`config.mk`:
```
export PLATFORM = ihp-sg13g2
export DESIGN_NAME = gray_rx_monitor
export DESIGN_NICKNAME = d
export VERILOG_FILES = /design/src/rtl/gray_rx_monitor.sv
export SDC_FILE = /design/constraint.sdc
export NUM_CORES = 1
export LEC_CHECK = 0
export ABC_CLOCK_PERIOD_IN_PS = 1230
export BUFFER_PORTS_ARGS = -buffer_cell sg13g2_buf_2
export CORE_UTILIZATION = 50
export DETAILED_ROUTE_END_ITERATION = 7
export GPL_ROUTABILITY_DRIVEN = 0
export PLACE_DENSITY = 0.76
export SYNTH_ARGS = -nofsm -noshare
export SYNTH_HDL_FRONTEND = slang
export SYNTH_SLANG_ARGS = --single-unit
```
`constraint.sdc`:
```
create_clock -name clk -period 1.23 [get_ports clk]
set_input_delay 0.246 -clock clk [delete_from_list [all_inputs] [get_ports clk]]
set_output_delay 0.246 -clock clk [all_outputs]
set_load 0.02 [all_outputs]
```
`src/rtl/gray_rx_monitor.sv`:
```
// Receive-side Gray count monitor: synchronises a Gray count, decodes it to binary,
// and classifies each change as a legal single-bit step or an illegal jump.
module gray_rx_monitor #(
  parameter int DATA_WIDTH  = 4,
  parameter int SYNC_STAGES = 2,
  parameter int ERR_CNT_W   = 8
) (
  input  logic                  clk,
  input  logic                  reset,
  input  logic [DATA_WIDTH-1:0] gray_in,
  input  logic                  clear_err,
  output logic [DATA_WIDTH-1:0] bin_out,
  output logic                  bin_valid,
  output logic                  dir_up,
  output logic                  err_flag,
  output logic [ERR_CNT_W-1:0]  err_count
);

  localparam int HD_W = $clog2(DATA_WIDTH + 1);
  localparam int IC_W = $clog2(SYNC_STAGES + 1);

  localparam logic [1:0] ST_INIT  = 2'd0;
  localparam logic [1:0] ST_TRACK = 2'd1;
  localparam logic [1:0] ST_FAULT = 2'd2;

  logic [SYNC_STAGES-1:0][DATA_WIDTH-1:0] sync_q;
  logic [DATA_WIDTH-1:0] g_s, g_p, b;
  logic [HD_W-1:0]       hd;
  logic [1:0]            state, state_n;
  logic [IC_W-1:0]       init_cnt, init_cnt_n;
  logic                  legal, illegal, dir_n, flag_n;
  logic [ERR_CNT_W-1:0]  cnt_n;

  function automatic logic [DATA_WIDTH-1:0] gray2bin(input logic [DATA_WIDTH-1:0] g);
    logic [DATA_WIDTH-1:0] r;
    r = '0;
    r[DATA_WIDTH-1] = g[DATA_WIDTH-1];
    for (int i = DATA_WIDTH - 2; i >= 0; i--) r[i] = r[i+1] ^ g[i];
    return r;
  endfunction

  function automatic logic [HD_W-1:0] popcnt(input logic [DATA_WIDTH-1:0] v);
    logic [HD_W-1:0] c;
    c = '0;
    for (int i = 0; i < DATA_WIDTH; i++) c = c + HD_W'(v[i]);
    return c;
  endfunction

  assign g_s = sync_q[SYNC_STAGES-1];
  assign b   = gray2bin(g_s);
  assign hd  = popcnt(g_s ^ g_p);

  always_ff @(posedge clk) begin
    if (reset) begin
      sync_q <= '0;
      g_p    <= '0;
    end else begin
      sync_q[0] <= gray_in;
      for (int i = 1; i < SYNC_STAGES; i++) sync_q[i] <= sync_q[i-1];
      g_p <= g_s;
    end
  end

  // Classification is suppressed while the chain fills so a nonzero gray_in
  // out of reset is not mistaken for a jump from the reset value.
  always_comb begin
    state_n    = state;
    init_cnt_n = init_cnt;
    cnt_n      = err_count;
    flag_n     = err_flag;
    legal      = 1'b0;
    illegal    = 1'b0;
    if (state == ST_INIT) begin
      if (init_cnt == IC_W'(SYNC_STAGES)) state_n = ST_TRACK;
      else                                init_cnt_n = init_cnt + IC_W'(1);
    end else begin
      legal   = (hd == HD_W'(1));
      illegal = (hd > HD_W'(1));
    end
    // Clear lands first so a coincident jump still counts as one.
    if (clear_err) begin
      cnt_n  = '0;
      flag_n = 1'b0;
      if (state != ST_INIT) state_n = ST_TRACK;
    end
    if (illegal) begin
      flag_n  = 1'b1;
      state_n = ST_FAULT;
      if (cnt_n != '1) cnt_n = cnt_n + ERR_CNT_W'(1);
    end
    dir_n = legal ? (b == bin_out + DATA_WIDTH'(1)) : dir_up;
  end

  always_ff @(posedge clk) begin
    if (reset) begin
      state     <= ST_INIT;
      init_cnt  <= '0;
      bin_out   <= '0;
      bin_valid <= 1'b0;
      dir_up    <= 1'b0;
      err_flag  <= 1'b0;
      err_count <= '0;
    end else begin
      state     <= state_n;
      init_cnt  <= init_cnt_n;
      bin_out   <= b;
      bin_valid <= legal;
      dir_up    <= dir_n;
      err_flag  <= flag_n;
      err_count <= cnt_n;
    end
  end

endmodule

```
After elaboration in Yosys (flattened, before gate mapping)
Index checks and enable logic that the tools add are counted.
Widths: inputs -> output; s select.
{ "word_totals": {"regBits": 31, "inputBits": 7, "out_inout_bits": 15, "word_cells": 44} }
{ "op_classes": {"n_addsub": 6, "magnitude_cmp": 1, "eq_ne": 4, "muxes": 12, "n_bitwise": 5, "reduce_logical": 5} }
{ "op_table": {"columns": ["cell", "n"], "rows": [
  ["$mux 8", 3],
  ["$mux 2", 5],
  ["$add 8x1->8 const B", 1],
  ["$ne 8x8->1 const B", 1],
  ["$add 4x1->4 const B", 1],
  ["$eq 4x4->1", 1],
  ["$mux 1", 4],
  ["$reduce_bool 2->1", 2],
  ["$xor 4x4->4", 1],
  ["$add 2x1->3", 1],
  ["$add 3x1->3", 1],
  ["$eq 3x1->1 const B", 1],
  ["$gt 3x1->1 const B", 1],
  ["$xor 1x1->1", 3],
  ["$add 1x1->2", 1],
  ["$add 2x1->2 const B", 1],
  ["$eq 2x2->1 const B", 1],
  ["$logic_not 2->1", 1],
  ["$reduce_and 2->1", 1],
  ["$reduce_or 2->1", 1],
  ["$not 1->1", 1]
]} }

Logic depth before layout (Yosys ltp)
Gate-level depths: netlist (run 1).
{ "depth": {"word_depth": 7, "depth_mapped": 6, "depth_no_buf": 5} }

Worst setup path before layout (run 1)
Ideal clock, no wire load.
{ "synth_path": {"path_kind": "reg-to-reg", "from": "register sync_q (netlist bit g_s[3])", "to": "register err_count[3]", "setup_ns": 0.138, "t_arrival_ns": 1.077, "setup_slack_ns": 0.015, "stages_incl_launch_ff": 7, "period_less_slack_ns": 1.215, "path_cell_list": "dfrbpq_1 xor2_1 a21oi_1 o21ai_1 buf_8 nand3_1 a221oi_1"} }
{ "synth_between": {"elab_chain_len": 5} }
{ "synth_rtl": {"columns": ["element", "line_no", "rtl"], "rows": [
  ["start: declaration", "26", "logic [SYNC_STAGES-1:0][DATA_WIDTH-1:0] sync_q;"],
  ["$xor 4x4->4", "51", "assign hd = popcnt(g_s ^ g_p);"],
  ["$add 3x1->3", "45", "for (int i = 0; i < DATA_WIDTH; i++) c = c + HD_W'(v[i]);"],
  ["$gt 3x1->1", "78", "illegal = (hd > HD_W'(1));"],
  ["$mux 1", "73", "if (state == ST_INIT) begin"],
  ["$mux 8", "86", "if (illegal) begin"],
  ["end signal: assignment", "110", "err_count <= cnt_n;"],
  ["end: declaration", "16", "output logic [ERR_CNT_W-1:0] err_count"]
]} }
No other way between the ends.
A chain may end at the register's enable or synchronous reset.

Final worst setup path (run 1)
{ "layout_path": {"from": "register sync_q (netlist bit g_s[0])", "to": "register err_count[2]"} }
{ "layout_between": {"elab_chain_len": 7} }
{ "layout_rtl": {"columns": ["element", "line_no"], "rows": [
  ["$xor 4x4->4", "51"],
  ["$add 1x1->2", "45"],
  ["$add 2x1->3", "45"],
  ["$add 3x1->3", "45"],
  ["$gt 3x1->1", "78"],
  ["$mux 1", "73"],
  ["$mux 8", "86"]
]} }
No other way between the ends.

==> results of run 1 <==
[stage by stage]
step / setup slack (ns) / hold WS [ns]
floorplan: 0.01468 / 0.2464
global placement: 0.07988 / 0.2487
detailed placement: 0.05781 / 0.2523
CTS: 0.06599 / 0.1664
global route: -0.07122 / 0.1538
finish: 0.04342 / 0.1753
[state kept, by name (all words and copies together) (netlist names)]
register,cells
bin_valid,1
err_count,8
bin_out,3
sync_q,4
state,2
g_p,4
init_cnt,2
g_s,4
dir_up,1
err_flag,1
[critical path: stages (launching register included)]
cell and delay [ns]:
sg13g2_dfrbpq_1 0.19, sg13g2_xor2_1 0.22, sg13g2_a21oi_1 0.08, sg13g2_o21ai_1 0.18
sg13g2_buf_2 0.15, sg13g2_nand3_1 0.09, sg13g2_a221oi_1 0.14
[routing by layer]
metal / routed length [um] / GRT usage, % / vias to the layer above
Metal1: - / - / 651
Metal4: 115 / 0.1610 / 0
Metal5: 0 / 0 / -
Metal2: 2498 / 15.10 / 497
Metal3: 1652 / 7.695 / 27
[logic make-up (layout without fill, tap and decap cells)]
| kind of cell | after synthesis | count (layout) | synth area share, % |
|---|---|---|---|
| XOR/XNOR | 16 | 16 | 8.666 |
| flip-flops | 30 | 30 | 54.84 |
| AO/OA/AOI/OAI | 20 | 20 | 7.649 |
| multiplexers | 1 | 1 | 0.6771 |
| AND/OR/NAND/NOR | 67 | 67 | 24.24 |
| other | 1 | 30 | 0.2708 |
| buffers and inverters | 13 | 56 | 3.656 |
[final timing paths]
check        depth (start not counted)      endpoint        from  slack, ns
max                                  6  err_count[2]      g_s[0]       0.04
min                                  2     sync_q[1]  gray_in[1]       0.18
max reg2reg                          6  err_count[2]      g_s[0]       0.04
min reg2reg                          1        g_s[2]   sync_q[2]       0.26
[Yosys cell counts]
master / count / area, um^2
sg13g2_and4_1: 5 / 72.58
sg13g2_dfrbpq_1: 30 / 1470
sg13g2_nor3_1: 8 / 72.58
sg13g2_nor2_1: 10 / 72.58
sg13g2_and3_1: 2 / 25.40
sg13g2_a21oi_1: 10 / 90.72
sg13g2_a221oi_1: 4 / 58.06
sg13g2_or2_1: 1 / 9.072
sg13g2_nand2b_1: 3 / 27.22
sg13g2_nor3_2: 1 / 16.33
sg13g2_or3_1: 1 / 12.70
sg13g2_a22oi_1: 1 / 10.85
sg13g2_inv_1: 7 / 38.10
sg13g2_xor2_1: 7 / 101.6
sg13g2_tiehi: 1 / 7.258
sg13g2_o21ai_1: 5 / 45.36
sg13g2_nand2_1: 2 / 14.52
sg13g2_buf_1: 5 / 36.29
sg13g2_buf_8: 1 / 23.59
sg13g2_xnor2_1: 9 / 130.6
sg13g2_nand4_1: 7 / 76.20
sg13g2_nand3_1: 5 / 45.36
sg13g2_and2_1: 4 / 36.29
sg13g2_or4_1: 1 / 14.52
sg13g2_mux2_1: 1 / 18.14
sg13g2_nor2b_1: 17 / 154.2
[area by class of cell]
| type | instances | area, um^2 | area share (%) |
|---|---|---|---|
| sequential | 30 | 1477 | 44.70 |
| multi-input combinational | 104 | 1112 | 33.66 |
| timing repair buffer | 38 | 317.5 | 9.610 |
| tie | 30 | 217.7 | 6.590 |
| clock buffer | 9 | 130.6 | 3.954 |
| inverter | 7 | 38.10 | 1.153 |
| clock inverter | 2 | 10.89 | 0.3295 |
[power by group]
part / internal (mW) / total, mW / switching (mW)
registers: 1.41 / 1.45 / 0.0351
clock network: 0.271 / 0.493 / 0.221
logic: 0.107 / 0.231 / 0.124
total: 1.79 / 2.17 / 0.380
[what timing repair did]
action	in CTS	in global routing
gates resized for setup	0	7
setup endpoints to repair	0	7
setup buffers	0	4
==> qor.log, run 1 <==
qor: synth.syn_avg_cell_area 18.11 um^2
qor: placement.port_buffers 21
qor: synth.synth_area 2680 um^2
qor: synth.synth_seq_area_share 54.84%
qor: global_routing.grt_start_max_net_pins 9
qor: cts.postCtsHoldBufs 0
qor: cells_and_area.fin_util 67.00%
qor: sta.final_max_slew_viol_count 0
qor: cells_and_area.drive_above_1_share 17.27%
qor: cells_and_area.postLayoutCellArea 3304 um^2
qor: cts.worstSkewPairLatency 0.22 ns
qor: power_and_ir_drop.total_chip_power 2.170 mW
qor: synth.netlist-cell-type-count 26
qor: detailed_routing.vias 1175
qor: setup_path.worst-path-max-fanout 6
qor: floorplan.die_height 108.2 um
qor: setup_path.start_kind flip-flop
qor: power_and_ir_drop.power_per_cell_area 656.7 nW/um^2
qor: detailed_routing.wire_length_reported_by_the_detailed_router 4266 um
qor: cts.cts_buffers 9
qor: sta.ratio_of_final_minimum_period_to_clock_period 96.47%
qor: cells_and_area.layout_commonest_cell sg13g2_tiehi
qor: detailed_routing.drtAntennaViolNets 0
qor: synth.yosysWarnings 1
qor: sta.max_fanout_violation_count 0
qor: detailed_routing.final_routed_drc_violation_total 0
qor: outcome.status completed
qor: placement.dpl.cell_count 205
qor: placement.dpl_cell_area 3115 um^2
qor: setup_path.setup_crit_end_kind flip-flop
qor: detailed_routing.route.detailed.wl_per_inst 19.39 um
qor: setup_path.crit_type reg -> reg
qor: cells_and_area.syn_to_final_growth 23.29%
qor: cells_and_area.antenna_cells 0
qor: floorplan.floorplan.initialDensity 54.34%
qor: sta.timing.final.hold_violations 0
qor: cells_and_area.filler_cell_count 250
qor: detailed_routing.drt-initial-drc-count 42
qor: sta.timing.slew.headroom 87.20%
qor: sta.unrepaired_setup_endpoints_after_global_routing yes
qor: global_routing.grt_use_total 5.484%
qor: setup_path.critPathRequiredTime 1.31 ns
qor: detailed_routing.count_of_tritonroute_iterations_in_the_first_routing_pass 4
qor: floorplan.fp.coreArea 4932 um^2
qor: cts.ctsHtreeMaxLevel 3
qor: sta.setup_viol 0
qor: cells_and_area.post_layout_nonfiller_instances 220
qor: worst_hold_path.worst_hold_path_type in -> reg
qor: sta.finalClockSkew 0.001717 ns
qor: cts.tritoncts built
qor: power_and_ir_drop.vdd.ir_drop.worst 6.546 mV
qor: cts.cts.path.max_buffers 2
qor: synth.ys_seq_elements 30
qor: floorplan.rows 18
qor: cts.clkTransAtPathRegs 0.04 ns
qor: power_and_ir_drop.leakage 115.6 nW
qor: detailed_routing.viasPerCell 5.341
qor: job.cap_viol_max_count 0
qor: setup_path.critical_path_arrival 1.27 ns
qor: floorplan.io_pins 22
qor: global_routing.grt_pass1_wl 7048 um
qor: global_routing.grt.overflow.total 0
qor: placement.hpwl 3184 um
qor: floorplan.fp.dieArea 11710 um^2
qor: global_routing.antenna_found_initial 0
qor: floorplan.die_w 108.2 um
qor: cts.cts_root_buffer sg13g2_buf_4
qor: sta.worst_slew_pin_slew 0.3209 ns
qor: synth.post_synth_inst_count 148
qor: floorplan.tap_cells 0
qor: global_routing.grt_pass1_vias 1156
qor: sta.fin_crit 1.187 ns
qor: sta.fin_tns_setup 0 ns
qor: cells_and_area.layout_common_cells sg13g2_tiehi, sg13g2_dfrbpq_1, sg13g2_buf_2, sg13g2_nor2b_1, sg13g2_buf_1
qor: cells_and_area.layout.nets 227
qor: sta.maximum_clock_frequency 842.8 MHz
qor: cts.clkSinkCount 30
No activity file was read; power rests on OpenSTA's default activity.
==> inputs of run 2 (changes only) <==
--- a/config.mk
+++ b/config.mk
@@ -11,6 +11,7 @@
 export DETAILED_ROUTE_END_ITERATION = 7
 export GPL_ROUTABILITY_DRIVEN = 0
 export PLACE_DENSITY = 0.76
+export RECOVER_POWER = 100
 export SYNTH_ARGS = -nofsm -noshare
 export SYNTH_HDL_FRONTEND = slang
 export SYNTH_SLANG_ARGS = --single-unit
==> run 2 against run 1 <==
Against the previous run: worst setup slack got worse by 0.0020 ns; cell count stayed put; worst hold slack better by 0.00060 ns; die area is the same; combinational power fell by 2%; non-clock buffer count unchanged; fmax is 0.16% lower; register-to-register slack is essentially flat; core utilization shrank 0.59 points; highest routed layer unchanged.
==> qor.log, run 2 (same netlist as run 1, synthesis figures left out) <==
qor: detailed_routing.final_routed_drc_violation_total 0
qor: floorplan.floorplan.initialDensity 54.34%
qor: global_routing.grt_pass1_wl 7048 um
qor: floorplan.die_height 108.2 um
qor: detailed_routing.wl_metal2 2449 um
qor: placement.dpl.cell_count 205
qor: floorplan.io_pins 22
qor: setup_path.start_kind flip-flop
qor: floorplan.fp.dieArea 11710 um^2
qor: worst_hold_path.worst_hold_path_type in -> reg
qor: setup_path.critical_path_arrival 1.28 ns
qor: power_and_ir_drop.vdd.ir_drop.worst 7.132 mV
qor: sta.timing.final.hold_violations 0
qor: power_and_ir_drop.power_switching_share 17.65%
qor: floorplan.rows 18
qor: global_routing.antenna_found_initial 0
qor: setup_path.critPathSlowestCell sg13g2_xor2_1
qor: cells_and_area.layout_common_cells sg13g2_buf_1, sg13g2_tiehi, sg13g2_dfrbpq_1, sg13g2_nor2b_1
qor: floorplan.tap_cells 0
qor: cells_and_area.flip_flop_count_of_the_largest_register_all_copies_and_words_added 8
qor: setup_path.setup_crit_end_kind flip-flop
qor: power_and_ir_drop.power_per_cell_area 662.4 nW/um^2
qor: detailed_routing.wire_length_reported_by_the_detailed_router 4268 um
qor: setup_path.crit_type reg -> reg
qor: sta.fin_tns_setup 0 ns
qor: setup_path.critPathMaxStageDelay 0.22 ns
qor: power_and_ir_drop.clock_power_share 22.9%
qor: power_and_ir_drop.power.switching 0.3829 mW
qor: setup_path.critical_path.cell_chain xor2_1 -> a21oi_1 -> o21ai_1 -> buf_1 -> buf_1 -> and4_1 -> nor3_1
qor: cells_and_area.layout.nets 227
qor: global_routing.grt_pass1_vias 1156
qor: cells_and_area.drive_above_1_share 10.00%
qor: sta.max_fanout_violation_count 0
qor: detailed_routing.drtAntennaViolNets 0
qor: detailed_routing.drt-initial-drc-count 37
qor: cts.clkSinkCount 30
qor: setup_path.critical-path-top-delay-family compound AO/OA/AOI/OAI gates
qor: sta.finalClockSkew 0.003413 ns
qor: global_routing.grt_use_total 5.484%
qor: global_routing.grt.overflow.total 0
qor: detailed_routing.wl_metal4 140 um
qor: outcome.status completed
qor: setup_path.worst-path-max-fanout 4
qor: placement.hpwl 3184 um
qor: setup_path.critPathRequiredTime 1.32 ns
qor: detailed_routing.route.detailed.wl_per_inst 19.40 um
qor: cells_and_area.regMostFlops err_count
qor: sta.final_max_slew_viol_count 0
qor: placement.port_buffers 21
qor: setup_path.worst-path-buf-inv 2
qor: power_and_ir_drop.leakage 115.0 nW
qor: sta.worst_slew_pin_slew 0.3030 ns
qor: detailed_routing.viasPerCell 5.395
qor: cts.cts_buffers 9
qor: cts.clkTransAtPathRegs 0.04 ns
qor: power_and_ir_drop.power.share.sequential 66.6%
qor: cells_and_area.antenna_cells 0
qor: detailed_routing.wl_metal3 1677 um
qor: cells_and_area.post_layout_nonfiller_instances 220
qor: detailed_routing.count_of_tritonroute_iterations_in_the_first_routing_pass 4
qor: cts.cts_root_buffer sg13g2_buf_4
qor: cts.worstSkewPairLatency 0.22 ns
qor: cts.tritoncts built
qor: global_routing.grt_start_max_net_pins 9
qor: power_and_ir_drop.power_frac_comb 10.4%
qor: sta.fin_crit 1.189 ns
qor: floorplan.die_w 108.2 um
qor: detailed_routing.vias 1187
qor: cts.ctsHtreeMaxLevel 3
qor: setup_path.crit_path_frequent_cell sg13g2_buf_1
qor: sta.maximum_clock_frequency 841.4 MHz
qor: sta.unrepaired_setup_endpoints_after_global_routing yes
qor: sta.timing.slew.headroom 87.92%
qor: power_and_ir_drop.power.internal 1.786 mW
qor: sta.setup_viol 0
qor: floorplan.fp.coreArea 4932 um^2
qor: cells_and_area.syn_to_final_growth 22.21%
qor: sta.ratio_of_final_minimum_period_to_clock_period 96.63%
qor: cts.cts.path.max_buffers 2
qor: cells_and_area.layout_commonest_cell sg13g2_buf_1
qor: cts.postCtsHoldBufs 0
qor: job.cap_viol_max_count 0
run 2: per-layer routing:
metal   share of wire (%)  track usage (%)  vias up
Metal5                  0                0        -
Metal4                3.3           0.1610        0
Metal3                 39            7.695       33
Metal2                 57            15.10      503
Metal1                  -                -      651
run 2: worst paths after layout:
path / start / to / slack, ns / depth (start not counted)
max: g_s[0] / err_count[0] / 0.04 / 7
min reg2reg: sync_q[2] / g_s[2] / 0.26 / 1
min: gray_in[1] / sync_q[1] / 0.18 / 2
max reg2reg: g_s[0] / err_count[0] / 0.04 / 7
run 2: cell type report:
cell class                 instances  area (um^2)
sequential                        30         1477
fill                             260         1657
clock inverter                     2        10.89
multi-input combinational        104         1112
clock buffer                       9        130.6
inverter                           7        38.10
timing repair buffer              38        288.5
tie                               30        217.7
run 2: power by group through the flow:
| stage | clock network, mW | logic [mW] | registers (mW) |
|---|---|---|---|
| 2_1_floorplan | 0 | 0.168 | 1.46 |
| 3_5_place_dp | 0 | 0.220 | 1.46 |
| 4_1_cts | 0.510 | 0.222 | 1.44 |
| 6_report | 0.498 | 0.227 | 1.45 |
| 5_1_grt | 0.560 | 0.255 | 1.45 |
| 3_3_place_gp | 0 | 0.214 | 1.45 |
run 2: stage by stage:
step	utilization (%)	hold WS (ns)	power, mW	setup slack [ns]	instance area [um^2]
floorplan	-	0.2464	1.626	0.01468	2890
finish	66.41	0.1759	2.169	0.04147	3275
detailed placement	63.17	0.2523	1.678	0.05781	3115
global placement	63.17	0.2487	1.668	0.07988	3115
CTS	66.04	0.1664	2.176	0.06599	3257
global route	66.41	0.1538	2.265	-0.07122	3275
run 2: what timing repair did:
action,in CTS,in global routing
setup endpoints to repair,0,7
gates resized for setup,0,7
setup buffers,0,4
==> inputs of run 3 (changes only) <==
--- a/config.mk
+++ b/config.mk
@@ -5,8 +5,10 @@
 export SDC_FILE = /design/constraint.sdc
 export NUM_CORES = 1
 export LEC_CHECK = 0
+export ABC_AREA = 1
 export ABC_CLOCK_PERIOD_IN_PS = 1230
 export BUFFER_PORTS_ARGS = -buffer_cell sg13g2_buf_2
+export CAP_MARGIN = 20
 export CORE_UTILIZATION = 50
 export DETAILED_ROUTE_END_ITERATION = 7
 export GPL_ROUTABILITY_DRIVEN = 0
==> run 3 against run 2 <==
Against the previous run: the flow now finishes with violations (setup timing); cell count increased by 11%; highest routed layer is now Metal5; power increased by 2.7%; synthesized cell count increased by 0.68%.
==> qor.log, run 3 <==
qor: global_routing.antenna_found_initial 0
qor: power_and_ir_drop.power.internal 1.820 mW
qor: setup_path.ff2ff_path_depth 12
qor: detailed_routing.wl_metal4 117 um
qor: power_and_ir_drop.power_per_cell_area 656.4 nW/um^2
qor: floorplan.io_pins 22
qor: cells_and_area.syn_to_final_growth 33.10%
qor: sta.max_fanout_violation_count 0
qor: synth.synth_top_cell_by_area sg13g2_dfrbpq_1
qor: cells_and_area.drive_above_1_share 18.85%
qor: synth.synth_area 2549 um^2
qor: setup_path.worst-path-max-fanout 3
qor: synth.synthDominantCellAreaShare 57.65%
qor: outcome.failed_checks setup timing
qor: power_and_ir_drop.vdd.ir_drop.worst 3.728 mV
qor: synth.yosysWarnings 1
qor: synth.netlist-cell-type-count 22
qor: detailed_routing.wl_metal3 1633 um
qor: setup_path.critical_path.cell_chain xnor2_1 -> nand2_2 -> nand3_1 -> nand3_1 -> nand2_2 -> nand4_1 -> buf_1 -> buf_1 -> inv_2 -> nand2_2 -> xnor2_1 -> a21oi_1
qor: global_routing.grt_use_total 6.096%
qor: power_and_ir_drop.power.share.sequential 64.6%
qor: power_and_ir_drop.power_frac_comb 10.0%
qor: synth.ys_seq_elements 30
qor: sta.maximum_clock_frequency 714.8 MHz
qor: setup_path.worst-path-buf-inv 3
qor: sta.timing.final.ws_setup -0.1691 ns
qor: placement.port_buffers 21
qor: detailed_routing.wire_length_reported_by_the_detailed_router 4521 um
qor: synth.syn_avg_cell_area 17.11 um^2
qor: outcome.status finished with violations
qor: power_and_ir_drop.clock_power_share 25.4%
qor: cells_and_area.regMostFlops err_count
qor: synth.post_synth_inst_count 149
qor: sta.timing.slew.headroom 92.33%
qor: floorplan.floorplan.initialDensity 52.74%
qor: detailed_routing.count_of_tritonroute_iterations_in_the_first_routing_pass 4
qor: worst_hold_path.worst_hold_path_type in -> reg
qor: sta.setup_viol 8
qor: detailed_routing.final_routed_drc_violation_total 0
qor: setup_path.critical_path_arrival 1.49 ns
qor: cts.ctsHtreeMaxLevel 3
qor: setup_path.critPathRequiredTime 1.32 ns
qor: cells_and_area.layout.nets 246
qor: setup_path.cp_num_cells 12
qor: floorplan.die_height 106.4 um
qor: job.cap_viol_max_count 0
qor: global_routing.grt_start_max_net_pins 9
qor: cts.cts.path.max_buffers 2
qor: detailed_routing.viasPerCell 4.922
qor: detailed_routing.drtAntennaViolNets 0
qor: synth.synth_ff_type sg13g2_dfrbpq_1
qor: cts.cts_root_buffer sg13g2_buf_4
qor: cts.postCtsHoldBufs 0
qor: synth.most_numerous_cell_types_in_the_synthesized_netlist sg13g2_dfrbpq_1, sg13g2_a21oi_1, sg13g2_inv_1
qor: global_routing.grt_pass1_vias 1210
qor: sta.unrepaired_setup_endpoints_after_global_routing yes
qor: floorplan.fp.dieArea 11320 um^2
qor: power_and_ir_drop.total_chip_power 2.227 mW
qor: floorplan.tap_cells 0
qor: setup_path.crit_path_frequent_cell sg13g2_nand2_2
qor: cells_and_area.flip_flop_count_of_the_largest_register_all_copies_and_words_added 8
qor: placement.hpwl 3329 um
qor: floorplan.die_w 106.4 um
qor: cts.tritoncts built
qor: sta.final_max_slew_viol_count 0
qor: detailed_routing.route.detailed.wl_per_inst 18.53 um
qor: synth.synthTopCellsByArea sg13g2_dfrbpq_1, sg13g2_a21oi_1, sg13g2_xnor2_1
qor: power_and_ir_drop.power_switching_share 18.28%
qor: setup_path.start_kind flip-flop
qor: sta.fin_crit 1.399 ns
qor: setup_path.setup_crit_end_kind flip-flop
qor: placement.dp_slack -0.1317 ns
qor: cts.cts_buffers 9
qor: setup_path.critPathMaxStageDelay 0.20 ns
qor: cells_and_area.filler_cell_count 237
qor: cts.worstSkewPairLatency 0.22 ns
qor: sta.finalClockSkew 0.005407 ns
qor: detailed_routing.vias 1201
qor: cells_and_area.layout_common_cells sg13g2_buf_1, sg13g2_tiehi, sg13g2_dfrbpq_1, sg13g2_inv_1, sg13g2_nor2b_1
qor: global_routing.grt.overflow.total 0
qor: worst_hold_path.hold_path_depth 2
qor: floorplan.rows 18
qor: cts.clkTransAtPathRegs 0.04 ns
qor: cts.clkSinkCount 30
qor: sta.ratio_of_final_minimum_period_to_clock_period 113.7%
qor: synth.synth_most_common_cell sg13g2_dfrbpq_1
qor: sta.worst_slew_pin_slew 0.1923 ns
qor: cells_and_area.fin_util 70.20%
qor: synth.synth_seq_area_share 57.65%
qor: detailed_routing.drt-initial-drc-count 98
qor: floorplan.fp.coreArea 4834 um^2
qor: setup_path.crit_type reg -> reg
qor: global_routing.grt_pass1_wl 7164 um
qor: detailed_routing.wl_metal2 2768 um
qor: setup_path.critPathSlowestCell sg13g2_dfrbpq_2
qor: power_and_ir_drop.power.switching 0.4070 mW
qor: setup_path.critical-path-top-delay-family simple AND/OR/NAND/NOR gates
qor: power_and_ir_drop.leakage 106.2 nW
qor: sta.timing.final.hold_violations 0
qor: cells_and_area.layout_commonest_cell sg13g2_buf_1
qor: cells_and_area.antenna_cells 0
==> run 3: cell families after synthesis <==
group           after synthesis  synth area share, %
compound gates               22                7.972
xor+xnor                     14                7.972
buf+inv                      20                4.626
flops                        30                57.65
other cells                   1               0.2847
simple gates                 62                21.49
==> run 3: path summary, 6_finish.rpt <==
path              slack [ns]  startpoint           end
setup / recovery       -0.17      g_s[1]  err_count[3]
hold / removal          0.18  gray_in[2]     sync_q[2]
setup reg to reg       -0.17      g_s[1]  err_count[3]
hold reg to reg         0.26   sync_q[3]        g_s[3]
==> run 3: metal layers <==
layer,vias to the layer above,global-route usage [%],part of all wire (%)
Metal2,519,17.54,61
Metal3,24,8.043,36
Metal4,2,0,2.6
Metal5,-,0,0.066
Metal1,656,-,-
==> run 3: what timing repair did <==
item | in CTS | in global routing
gates resized for setup | 6 | 13
setup endpoints to repair | 6 | 11
pin swaps | 10 | 9
setup buffers | 8 | 5
==> run 3: layout make-up <==
cell class                 count  area, um^2  area share (%)
clock buffer                  14       166.9           4.920
clock inverter                 2       10.89          0.3209
inverter                      16       92.53           2.727
multi-input combinational     98        1014           29.89
sequential                    30        1477           43.53
tie                           30       217.7           6.417
timing repair buffer          54       413.7           12.19
==> run 3: stage by stage <==
step	cells	instance area, um^2	setup TNS [ns]	hold WS, ns
after floorplan	178	2767	-0.005120	0.2464
after global placement	220	3110	-0.1143	0.2484
after detailed placement	220	3110	-0.5370	0.2538
after CTS	244	3366	-0.5511	0.1734
after global routing	244	3393	-2.078	0.1552
final	244	3393	-0.8312	0.1785
==> run 3: power by group through the flow <==
stage	Clock, mW	Sequential [mW]	Combinational [mW]
floorplan	0	1.46	0.129
global placement	0	1.45	0.190
detailed placement	0	1.45	0.204
CTS	0.579	1.44	0.214
global route	0.634	1.44	0.251
finish	0.566	1.44	0.223
==> run 3: worst register-to-register path: stages (launching register included) <==
cell	delay, ns
sg13g2_dfrbpq_2	0.20
sg13g2_xnor2_1	0.14
sg13g2_nand2_2	0.10
sg13g2_nand3_1	0.06
sg13g2_nand3_1	0.15
sg13g2_nand2_2	0.06
sg13g2_nand4_1	0.14
sg13g2_buf_1	0.11
sg13g2_buf_1	0.07
sg13g2_inv_2	0.03
sg13g2_nand2_2	0.05
sg13g2_xnor2_1	0.10
sg13g2_a21oi_1	0.07
